**config.mk**
```make
export PLATFORM = ihp-sg13g2
export DESIGN_NAME = fetch_unit
export DESIGN_NICKNAME = d
export VERILOG_FILES = /design/src/rtl/fetch_pkg.sv /design/src/rtl/fetch_queue.sv /design/src/rtl/fetch_unit.sv
export SDC_FILE = /design/constraint.sdc
export NUM_CORES = 1
export LEC_CHECK = 0
export BUFFER_PORTS_ARGS = -buffer_cell sg13g2_buf_2
export CORE_MARGIN = 20
export CORE_UTILIZATION = 50
export DETAILED_ROUTE_END_ITERATION = 12
export PLACE_DENSITY = 0.83
export SLEW_MARGIN = 40
export SYNTH_ARGS = -nofsm -noshare
export SYNTH_HDL_FRONTEND = slang
export SYNTH_SLANG_ARGS = --single-unit
```
**constraint.sdc**
```tcl
create_clock -name clk -period 1.2 [get_ports clk]
set_input_delay 0.24 -clock clk [delete_from_list [all_inputs] [get_ports clk]]
set_output_delay 0.24 -clock clk [all_outputs]
set_load 0.05 [all_outputs]
```
**src/rtl/fetch_pkg.sv**
```systemverilog
// Shared types and helpers for the instruction fetch unit and its queue.
package fetch_pkg;

   localparam int XLEN        = 32;
   localparam int INSTR_BYTES = 4;

   typedef enum logic [1:0] {
      IDLE  = 2'd0,
      RUN   = 2'd1,
      FAULT = 2'd2
   } fetch_state_t;

   typedef struct packed {
      logic [XLEN-1:0] pc;
      logic [XLEN-1:0] instr;
   } fetch_entry_t;

   // Sequential fetch address; wraps silently at the top of the address space.
   function automatic logic [XLEN-1:0] next_pc(input logic [XLEN-1:0] pc);
      return pc + XLEN'(INSTR_BYTES);
   endfunction

   function automatic logic is_aligned(input logic [XLEN-1:0] addr);
      return (addr[1:0] == 2'b00);
   endfunction

endpackage

```
**src/rtl/fetch_queue.sv**
```systemverilog
// Circular FIFO holding fetched {pc, instr} pairs; head outputs read as zero when empty.
module fetch_queue
   import fetch_pkg::*;
#(
   parameter int QDEPTH = 2
) (
   input  logic                        clk,
   input  logic                        rst_n,
   input  logic                        i_push,
   input  logic [XLEN-1:0]             i_push_pc,
   input  logic [XLEN-1:0]             i_push_instr,
   input  logic                        i_pop,
   input  logic                        i_flush,
   output logic [$clog2(QDEPTH):0]     o_count,
   output logic                        o_full,
   output logic                        o_empty,
   output logic [XLEN-1:0]             o_head_pc,
   output logic [XLEN-1:0]             o_head_instr
);

   localparam int PTR_W = $clog2(QDEPTH);
   localparam int CNT_W = PTR_W + 1;

   fetch_entry_t       r_mem [QDEPTH];
   logic [PTR_W-1:0]   r_rd_ptr;
   logic [PTR_W-1:0]   r_wr_ptr;
   logic [CNT_W-1:0]   r_count;

   logic               w_empty;
   logic               w_full;
   logic               w_do_pop;
   logic               w_do_push;
   fetch_entry_t       w_head;

   assign w_empty   = (r_count == '0);
   assign w_full    = (r_count == CNT_W'(QDEPTH));
   // A flush discards both the pop and the push of the same cycle.
   assign w_do_pop  = i_pop && !w_empty && !i_flush;
   assign w_do_push = i_push && !i_flush && (!w_full || w_do_pop);

   always_ff @(posedge clk or negedge rst_n) begin
      if (!rst_n) begin
         r_rd_ptr <= '0;
         r_wr_ptr <= '0;
         r_count  <= '0;
      end else if (i_flush) begin
         r_rd_ptr <= '0;
         r_wr_ptr <= '0;
         r_count  <= '0;
      end else begin
         if (w_do_pop)
            r_rd_ptr <= r_rd_ptr + PTR_W'(1);
         if (w_do_push)
            r_wr_ptr <= r_wr_ptr + PTR_W'(1);
         case ({w_do_push, w_do_pop})
            2'b10:   r_count <= r_count + CNT_W'(1);
            2'b01:   r_count <= r_count - CNT_W'(1);
            default: r_count <= r_count;
         endcase
      end
   end

   // Storage carries data only; validity is tracked by r_count.
   always_ff @(posedge clk) begin
      if (w_do_push)
         r_mem[r_wr_ptr] <= '{pc: i_push_pc, instr: i_push_instr};
   end

   assign w_head       = r_mem[r_rd_ptr];
   assign o_head_pc    = w_empty ? '0 : w_head.pc;
   assign o_head_instr = w_empty ? '0 : w_head.instr;
   assign o_count      = r_count;
   assign o_full       = w_full;
   assign o_empty      = w_empty;

endmodule

```
**src/rtl/fetch_unit.sv**
```systemverilog
// Instruction fetch controller: owns the PC, sequences instruction_memory and
// feeds decode through a small queue, with redirect and misaligned-target fault handling.
module fetch_unit
   import fetch_pkg::*;
#(
   parameter logic [31:0] RESET_PC = 32'h0000_0000,
   parameter int          QDEPTH   = 2
) (
   input  logic        clk,
   input  logic        rst_n,
   input  logic        start,
   input  logic        halt,
   output logic [31:0] imem_addr,
   input  logic [31:0] imem_instr,
   output logic        out_valid,
   input  logic        out_ready,
   output logic [31:0] out_instr,
   output logic [31:0] out_pc,
   input  logic        redirect_valid,
   input  logic [31:0] redirect_pc,
   output logic        fault,
   output logic [31:0] fault_pc
);

   localparam int CNT_W = $clog2(QDEPTH) + 1;

   fetch_state_t       r_state;
   logic [XLEN-1:0]    r_pc;
   logic               r_fault;
   logic [XLEN-1:0]    r_fault_pc;

   logic [CNT_W-1:0]   w_count;
   logic               w_full;
   logic               w_empty;
   logic               w_pop;
   logic               w_space;
   logic               w_push;

   assign w_pop   = !w_empty && out_ready;
   // A full queue still has room when its head leaves this cycle.
   assign w_space = (w_count < CNT_W'(QDEPTH)) || (w_full && w_pop);
   assign w_push  = (r_state == RUN) && !redirect_valid && !halt && w_space;

   always_ff @(posedge clk or negedge rst_n) begin
      if (!rst_n) begin
         r_state    <= IDLE;
         r_pc       <= RESET_PC;
         r_fault    <= 1'b0;
         r_fault_pc <= '0;
      end else if (redirect_valid) begin
         if (is_aligned(redirect_pc)) begin
            r_pc    <= redirect_pc;
            r_fault <= 1'b0;
            if (r_state != IDLE)
               r_state <= RUN;
         end else begin
            r_state    <= FAULT;
            r_fault    <= 1'b1;
            r_fault_pc <= redirect_pc;
         end
      end else begin
         case (r_state)
            IDLE: begin
               if (start)
                  r_state <= RUN;
            end
            RUN: begin
               if (halt)
                  r_state <= IDLE;
               else if (w_push)
                  r_pc <= next_pc(r_pc);
            end
            FAULT: begin
               r_state <= FAULT;
            end
            default: begin
               r_state <= IDLE;
            end
         endcase
      end
   end

   fetch_queue #(
      .QDEPTH (QDEPTH)
   ) u_queue (
      .clk          (clk),
      .rst_n        (rst_n),
      .i_push       (w_push),
      .i_push_pc    (r_pc),
      .i_push_instr (imem_instr),
      .i_pop        (out_ready),
      .i_flush      (redirect_valid),
      .o_count      (w_count),
      .o_full       (w_full),
      .o_empty      (w_empty),
      .o_head_pc    (out_pc),
      .o_head_instr (out_instr)
   );

   assign imem_addr = r_pc;
   assign out_valid = !w_empty;
   assign fault     = r_fault;
   assign fault_pc  = r_fault_pc;

endmodule

```
==> results of run 1 <==
critical path, cell delays in order (launching register included):
cell      delay, ps
dfrbpq_2        200
buf_8           100
buf_8            90
buf_2            80
nand2b_1        110
a21oi_2         110
buf_8           110
placed cells by master (no fill, tap or decap), types with 5 or more instances in the layout:
cell	netlist	routed
buf_4	24	33
buf_1	47	80
tiehi	1	128
nand2_1	93	84
dfrbpq_2	0	24
nor2_2	0	5
nor4_2	6	10
and4_1	13	12
inv_1	29	35
buf_16	0	48
dfrbpq_1	199	175
buf_2	7	165
o21ai_1	30	30
nor3_1	12	8
nand3_1	15	15
a221oi_1	19	19
nand4_1	8	8
a21o_1	5	5
nand2_2	1	10
a21oi_1	73	7
nand2b_1	69	65
mux2_1	156	156
nor3_2	1	5
buf_8	2	124
a21oi_2	0	66
nor2_1	49	44
kinds of logic (layout without fill, tap and decap cells):
logic type	after synthesis	count (layout)
xor gates and xnor gates	1	1
DFF	199	199
AOI/OAI and AO/OA	130	130
buffers and inverters	110	487
other	1	128
and+or+nand+nor	295	295
muxes	156	156
cells in the mapped netlist:
cell type	count
nand4_1	8
a21oi_1	73
a22oi_1	3
nand2b_1	69
or4_1	2
o21ai_1	30
inv_1	29
nand2_1	93
nand3_1	15
nand2_2	1
buf_2	7
inv_2	1
nor4_1	7
nor2_1	49
mux2_1	156
and4_1	13
and3_1	5
nor3_1	12
buf_4	24
buf_1	47
buf_8	2
or2_1	1
and2_1	6
dfrbpq_1	199
tiehi	1
nor3_2	1
and3_2	3
a221oi_1	19
nor4_2	6
xnor2_1	1
nor2b_1	4
a21o_1	5
area by class of cell:
type	instances	share of cell area
Sequential cell	199	0.378
Multi-Input combinational cell	582	0.282
Timing Repair Buffer	400	0.237
Clock buffer	50	0.0584
Tie cell	128	0.0359
Inverter	30	0.00659
Clock inverter	7	0.00147
metrics by stage:
step	instance area, um2	utilization	power [mW]	setup WS (ps)	std cells
floorplan	18800	-	13.6	-123	1019
global placement	21600	0.636	14.4	-105	1293
detailed placement	21600	0.636	14.6	-138	1293
CTS	24700	0.729	20.8	-227	1361
global route	25900	0.764	21.9	-307	1396
finish	25900	0.764	21.2	-218	1396
final timing paths:
path / start / endpoint / slack (ps) / depth (start not counted)
setup / recovery: u_queue.r_rd_ptr / out_instr[23] / -220 / 6
hold / removal: redirect_pc[10] / imem_addr[10] / 60 / 3
setup reg to reg: imem_addr[12] / imem_addr[17] / -100 / 7
max in group asynchronous: rst_n / fault_pc[6] / 690 / 3
min in group asynchronous: rst_n / fault_pc[20] / 130 / 1
hold reg to reg: fault_pc[25] / fault_pc[25] / 300 / 2
state kept, by name, indices dropped and copies added (netlist names):
register and count:
u_queue.r_mem 128, fault_pc 32, imem_addr 32, r_state 2, u_queue.o_count 2, fault 1
u_queue.r_rd_ptr 1, u_queue.r_wr_ptr 1
per-layer routing:
layer	GRT usage	routed length, um	up-vias
Metal1	-	-	4122
Metal5	0	40	-
Metal2	0.282	24800	3921
Metal4	0.00290	2390	4
Metal3	0.155	18100	362
power by group through the flow:
stage	Clock [mW]	Sequential, mW	Combinational (mW)
after floorplan	0	11.8	1.77
after CTS	6.04	11.4	3.38
after global routing	6.38	11.6	3.91
after detailed placement	0	11.5	3.13
final	6.07	11.5	3.67
after global placement	0	11.4	3.01
timing repair:
item                       4_1_cts  5_1_grt
setup endpoints to repair      121      207
setup buffers                   12       38
hold endpoints to repair         0        0
cloned                           0        0
pin swaps                       62       44
gates resized for setup        218      110
==> summary.txt, run 1 <==
syn_area_per_cell: 19.6 um2
share of the synthesized area in the top cell type: 0.557
I/O Buffers: 199
nets: 1460
outcome: finished, violations left
Setup crit end kind: output port
Inserted Clock Buffers: 49
drt wl/cell: 32.5 um
largest family of logic cells by synthesized area: multiplexers
initial core utilization: 0.517
PwrDens: 819 nW/um2
Crit path arrival time: 1180 ps
total clock sinks: 199
synth top area cells: dfrbpq_1 (56%), mux2_1 (16%), nand2_1 (3.9%)
Post-Route WL: 45.3 mm
leading area contributor after synthesis: dfrbpq_1
Worst Setup Path Type: flop to output port
fillcell total: 1171
Flop pwr share: 0.541
Clock Power Share: 0.286
Fmax: 0.705 GHz
Slew Limit Fails: 0
period utilization: 1.18
core area: 33900 um2
pins over their fanout limit: 1
# Taps: 0
XOR/XNOR Fraction of Synth Area: 0.000829
Peak VDD IR: 17.7 mV
worst-skew pair later-pin latency: 380 ps
clock root buffer: buf_8
Sw Ratio: 0.220
CTS clk-pin slew, worst paths: 30 ps
CP required: 960 ps
Mapped Area: 17500 um2
Die Wd: 227 um
overall fraction of global-route tracks in use: 0.106
Vias/cell: 6.02
Ant. Diodes: 0
failing checks: fanout limit, setup timing
setup tns final: -13630 ps
CTS tree: built
crit path launch type: flop
top-level I/O count: 200
Hold Buf Count CTS: 0
Cells after Synth: 892
die area: 51600 um2
largest net degree at the start of global routing: 17
HP Class: primary input to flop
multiplexer share of the synthesized area: 0.162
Final ANT Viol Nets: 0
global-route wire length before repair: 62.0 mm
final clock skew: 6.77 ps
num rows: 48
register cell area after layout: 9790 um2
Comb power frac: 0.173
Remaining DRCs: 0
initial DRC count: 682
YS warnings: 1
Clock Tree Buf Depth: 3
total gr overflow: 0
Least-Margin Pin Slew: 221 ps
Pre-antenna DRT Iters: 4
area delta synth->final: 47.9%
simple logic cell fraction of the synthesized area: 0.151
Crit Path Max Fanout: 8
P_int: 16.6 mW
ratio of cells with drive above 1 in the final layout: 0.361
Final Hold Fails: 0
vias in the first global route: 8269
worst hold margin: 58.3 ps
GP Congestion: 0.568
Compound-Gate Fraction of Synth Area: 0.0746
flops & latches, synth: 199
hpwl dp: 30.8 mm
Lkg Pwr: 797 nW
total number of vias: 8409
endpoints failing setup: 151
RSZ-0062 raised after global routing: yes
DIE HEIGHT: 227 um
sequential share of the synthesized area: 0.557
initial antenna violation count: 0
final setup margin: -218 ps
Rel. slew slack: 0.912
htree depth: 5
max-cap viol count: 0
Switching Power: 4.66 mW
final worst path period need: 1420 ps
distinct cell type count after synthesis: 32
Multi-input gate area: 7310 um2
No activity file was read; power rests on OpenSTA's default activity.
==> run 2, diff against run 1 <==
- ABC_AREA: unset -> 1
==> summary.txt, run 2 <==
GP Congestion: 0.568 (about the same)
die area: 50400 um2 (was 51600 um2)
Pre-antenna DRT Iters: 5 (was 4)
initial antenna violation count: 0 (unchanged)
num rows: 48 (unchanged)
Mapped Area: 17000 um2 (was 17500 um2)
Ant. Diodes: 0 (unchanged)
setup tns final: -41330 ps (was -13630 ps)
failing checks: fanout limit, setup timing (unchanged)
Synth top cells by count: dfrbpq_1 (199), inv_1 (131), nor2_1 (131), o21ai_1 (114), nand2_1 (99) (was dfrbpq_1 (199), mux2_1 (156), nand2_1 (93), a21oi_1 (73), nand2b_1 (69))
HP Class: primary input to flop (unchanged)
CTS tree: built (unchanged)
core area: 33400 um2 (was 33900 um2)
PwrDens: 1000 nW/um2 (was 819 nW/um2)
most frequent cell after synthesis: dfrbpq_1 (unchanged)
simple logic cell fraction of the synthesized area: 0.118 (was 0.151)
flops & latches, synth: 199 (unchanged)
Cells after Synth: 1004 (was 892)
Fmax: 0.415 GHz (was 0.705 GHz)
drt wl/cell: 34.3 um (was 32.5 um)
Clock Tree Buf Depth: 3 (unchanged)
Sw Ratio: 0.305 (was 0.220)
largest net degree at the start of global routing: 17 (unchanged)
Worst Setup Path Type: flop to flop (was flop to output port)
Crit path arrival time: 2660 ps (was 1180 ps)
total gr overflow: 0 (unchanged)
Compound-Gate Fraction of Synth Area: 0.166 (was 0.0746)
Setup crit end kind: flop (was output port)
largest family of logic cells by synthesized area: compound AO/OA/AOI/OAI gates (was multiplexers)
Comb power frac: 0.324 (was 0.173)
Hold Buf Count CTS: 0 (unchanged)
vias in the first global route: 9674 (was 8269)
Least-Margin Pin Slew: 291 ps (was 221 ps)
XOR/XNOR Fraction of Synth Area: 0.0102 (was 0.000829)
total number of vias: 10000 (was 8409)
initial DRC count: 937 (was 682)
outcome: finished, violations left (unchanged)
crit path launch type: flop (unchanged)
Rel. slew slack: 0.884 (was 0.912)
global-route wire length before repair: 72.1 mm (was 62.0 mm)
Remaining DRCs: 0 (unchanged)
max-cap viol count: 0 (unchanged)
reg2reg start: imem_addr[3] (was imem_addr[12])
total clock sinks: 199 (unchanged)
RSZ-0062 raised after global routing: yes (unchanged)
reg2reg setup slack: -1210 ps (was -100 ps)
distinct cell type count after synthesis: 27 (was 32)
DIE HEIGHT: 225 um (was 227 um)
final worst path period need: 2410 ps (was 1420 ps)
Switching Power: 8.49 mW (was 4.66 mW)
endpoints failing setup: 213 (was 151)
R2R cell count: 17 (was 7)
Peak VDD IR: 21.1 mV (was 17.7 mV)
Multi-input gate area: 6520 um2 (was 7310 um2)
Final ANT Viol Nets: 0 (unchanged)
Crit Path Max Fanout: 3 (was 8)
fillcell total: 984 (was 1171)
commonest non-fill, non-tap cell in the layout: dfrbpq_1 (unchanged)
post-route non-filler standard cell count: 1590 (was 1396)
Cell Count Post-Placement: 1461 (was 1293)
syn_area_per_cell: 17.0 um2 (was 19.6 um2)
ratio of cells with drive above 1 in the final layout: 0.385 (was 0.361)
overall fraction of global-route tracks in use: 0.123 (was 0.106)
share of the synthesized area in the top cell type: 0.572 (was 0.557)
P_int: 19.4 mW (was 16.6 mW)
htree depth: 5 (unchanged)
Clock Power Share: 0.220 (was 0.286)
Die Wd: 225 um (was 227 um)
# Taps: 0 (unchanged)
synth top area cells: dfrbpq_1 (57%), o21ai_1 (6.1%), nor2_1 (5.6%) (was dfrbpq_1 (56%), mux2_1 (16%), nand2_1 (3.9%))
final clock skew: 8.11 ps (was 6.77 ps)
Final Hold Fails: 0 (unchanged)
multiplexer share of the synthesized area: 0.0512 (was 0.162)
Flop pwr share: 0.456 (was 0.541)
CTS clk-pin slew, worst paths: 30 ps (about the same)
nets: 1655 (was 1460)
YS warnings: 1 (unchanged)
register cell area after layout: 9760 um2 (was 9790 um2)
final setup margin: -1210 ps (was -218 ps)
Critical Path End: imem_addr[31] (was out_instr[23])
max reg flops: 128 (unchanged)
pins over their fanout limit: 1 (unchanged)
Slew Limit Fails: 0 (unchanged)
leading area contributor after synthesis: dfrbpq_1 (unchanged)
clock root buffer: buf_8 (unchanged)
area delta synth->final: 62.9% (was 47.9%)
worst-skew pair later-pin latency: 380 ps (about the same)
I/O Buffers: 199 (unchanged)
most frequent cells in the layout: dfrbpq_1 (191), buf_2 (173), tiehi (128) (was dfrbpq_1 (175), buf_2 (165), mux2_1 (156))
sequential share of the synthesized area: 0.572 (was 0.557)
Reg with most FFs: u_queue.r_mem (unchanged)
hpwl dp: 29.8 mm (was 30.8 mm)
Lkg Pwr: 726 nW (was 797 nW)
Vias/cell: 6.31 (was 6.02)
Synth Flop Type: dfrbpq_1 (unchanged)
Inserted Clock Buffers: 49 (unchanged)
Post-Route WL: 54.6 mm (was 45.3 mm)
CP required: 1450 ps (was 960 ps)
period utilization: 2.01 (was 1.18)
initial core utilization: 0.509 (was 0.517)
reg-to-reg endpoint: imem_addr[31] (was imem_addr[17])
top-level I/O count: 200 (unchanged)
CP startpoint: imem_addr[3] (was u_queue.r_rd_ptr)
==> run 2: cell types whose count changed in the layout (fill, tap and decap cells not counted), sizes merged, moves of 11 or more <==
cell and change:
a21oi +12, a221oi +45, and4 -13, buf +79, inv +103, mux2 -108, nand2b -68, nor2 +83
nor4 -12, o21ai +84, xnor2 +11
==> run 2: logic make-up after synthesis <==
group                     count (synthesis)
AOI/OAI and AO/OA                       272
xor gates and xnor gates                 12
buffers and inverters                   210
DFF                                     199
muxes                                    48
other                                     1
and+or+nand+nor                         262
==> run 2: area by class of cell <==
type,count,area share
timing repair buffer,480,0.296
clock buffer,49,0.0542
sequential,199,0.352
clock inverter,7,0.00137
tie,128,0.0335
multi-input combinational,594,0.235
inverter,133,0.0284
==> run 2: worst min path at each step <==
stage	to	start	depth (start not counted)	slack (ps)
3_3_place_gp	fault_pc[9]	fault_pc[9]	2	290
3_5_place_dp	fault_pc[9]	fault_pc[9]	2	290
2_1_floorplan	u_queue.r_mem[1][10]	u_queue.r_mem[1][10]	2	280
6_report	u_queue.r_mem[1][27]	imem_instr[27]	3	30
4_1_cts	u_queue.r_mem[1][27]	imem_instr[27]	3	9
5_1_grt	u_queue.r_mem[1][4]	imem_instr[4]	3	4
==> run 2: through the flow <==
step	utilization	cell area, um2	hold slack [ps]	setup slack [ps]	total power [mW]
6_report	0.830	27700	33.6	-1210	27.9
5_1_grt	0.830	27700	4.22	-1300	28.7
4_1_cts	0.789	26400	9.05	-844	26.4
3_5_place_dp	0.642	21500	291	-826	19.1
3_3_place_gp	0.641	21400	285	-688	18.9
2_1_floorplan	-	18300	279	-965	16.9
==> run 2: critical path: stages (launching register included) <==
cell      delay (ps)
dfrbpq_2         190
nand2_2           90
nor3_2           130
nand4_1          220
nor3_2           170
nand4_1          120
buf_2            110
nor3_2           110
nand4_1          170
buf_2            140
nor3_2           120
nand4_1          190
nor3_2           160
buf_2            110
nand3_1           60
nand3_1           80
nand2_1           80
nand2_1           50
==> run 2: routing by layer <==
metal	global-route usage	part of all wire	routed length, um
Metal2	0.319	0.51	27700
Metal3	0.177	0.39	21300
Metal4	0.0137	0.10	5570
Metal5	0	0.00099	54
==> run 2: timing repair <==
item / 4_1_cts / 5_1_grt
pin swaps: 61 / 58
resized for setup: 345 / 184
setup endpoints to repair: 210 / 230
gates cloned: 0 / 0
setup buffers: 69 / 43
==> run 2: power groups by stage <==
stage	logic, mW	clock network, mW	registers [mW]
after floorplan	3.81	0	13.1
after global placement	6.48	0	12.4
after detailed placement	6.62	0	12.5
after CTS	7.91	6.00	12.5
after global routing	9.50	6.41	12.8
final	9.02	6.13	12.7
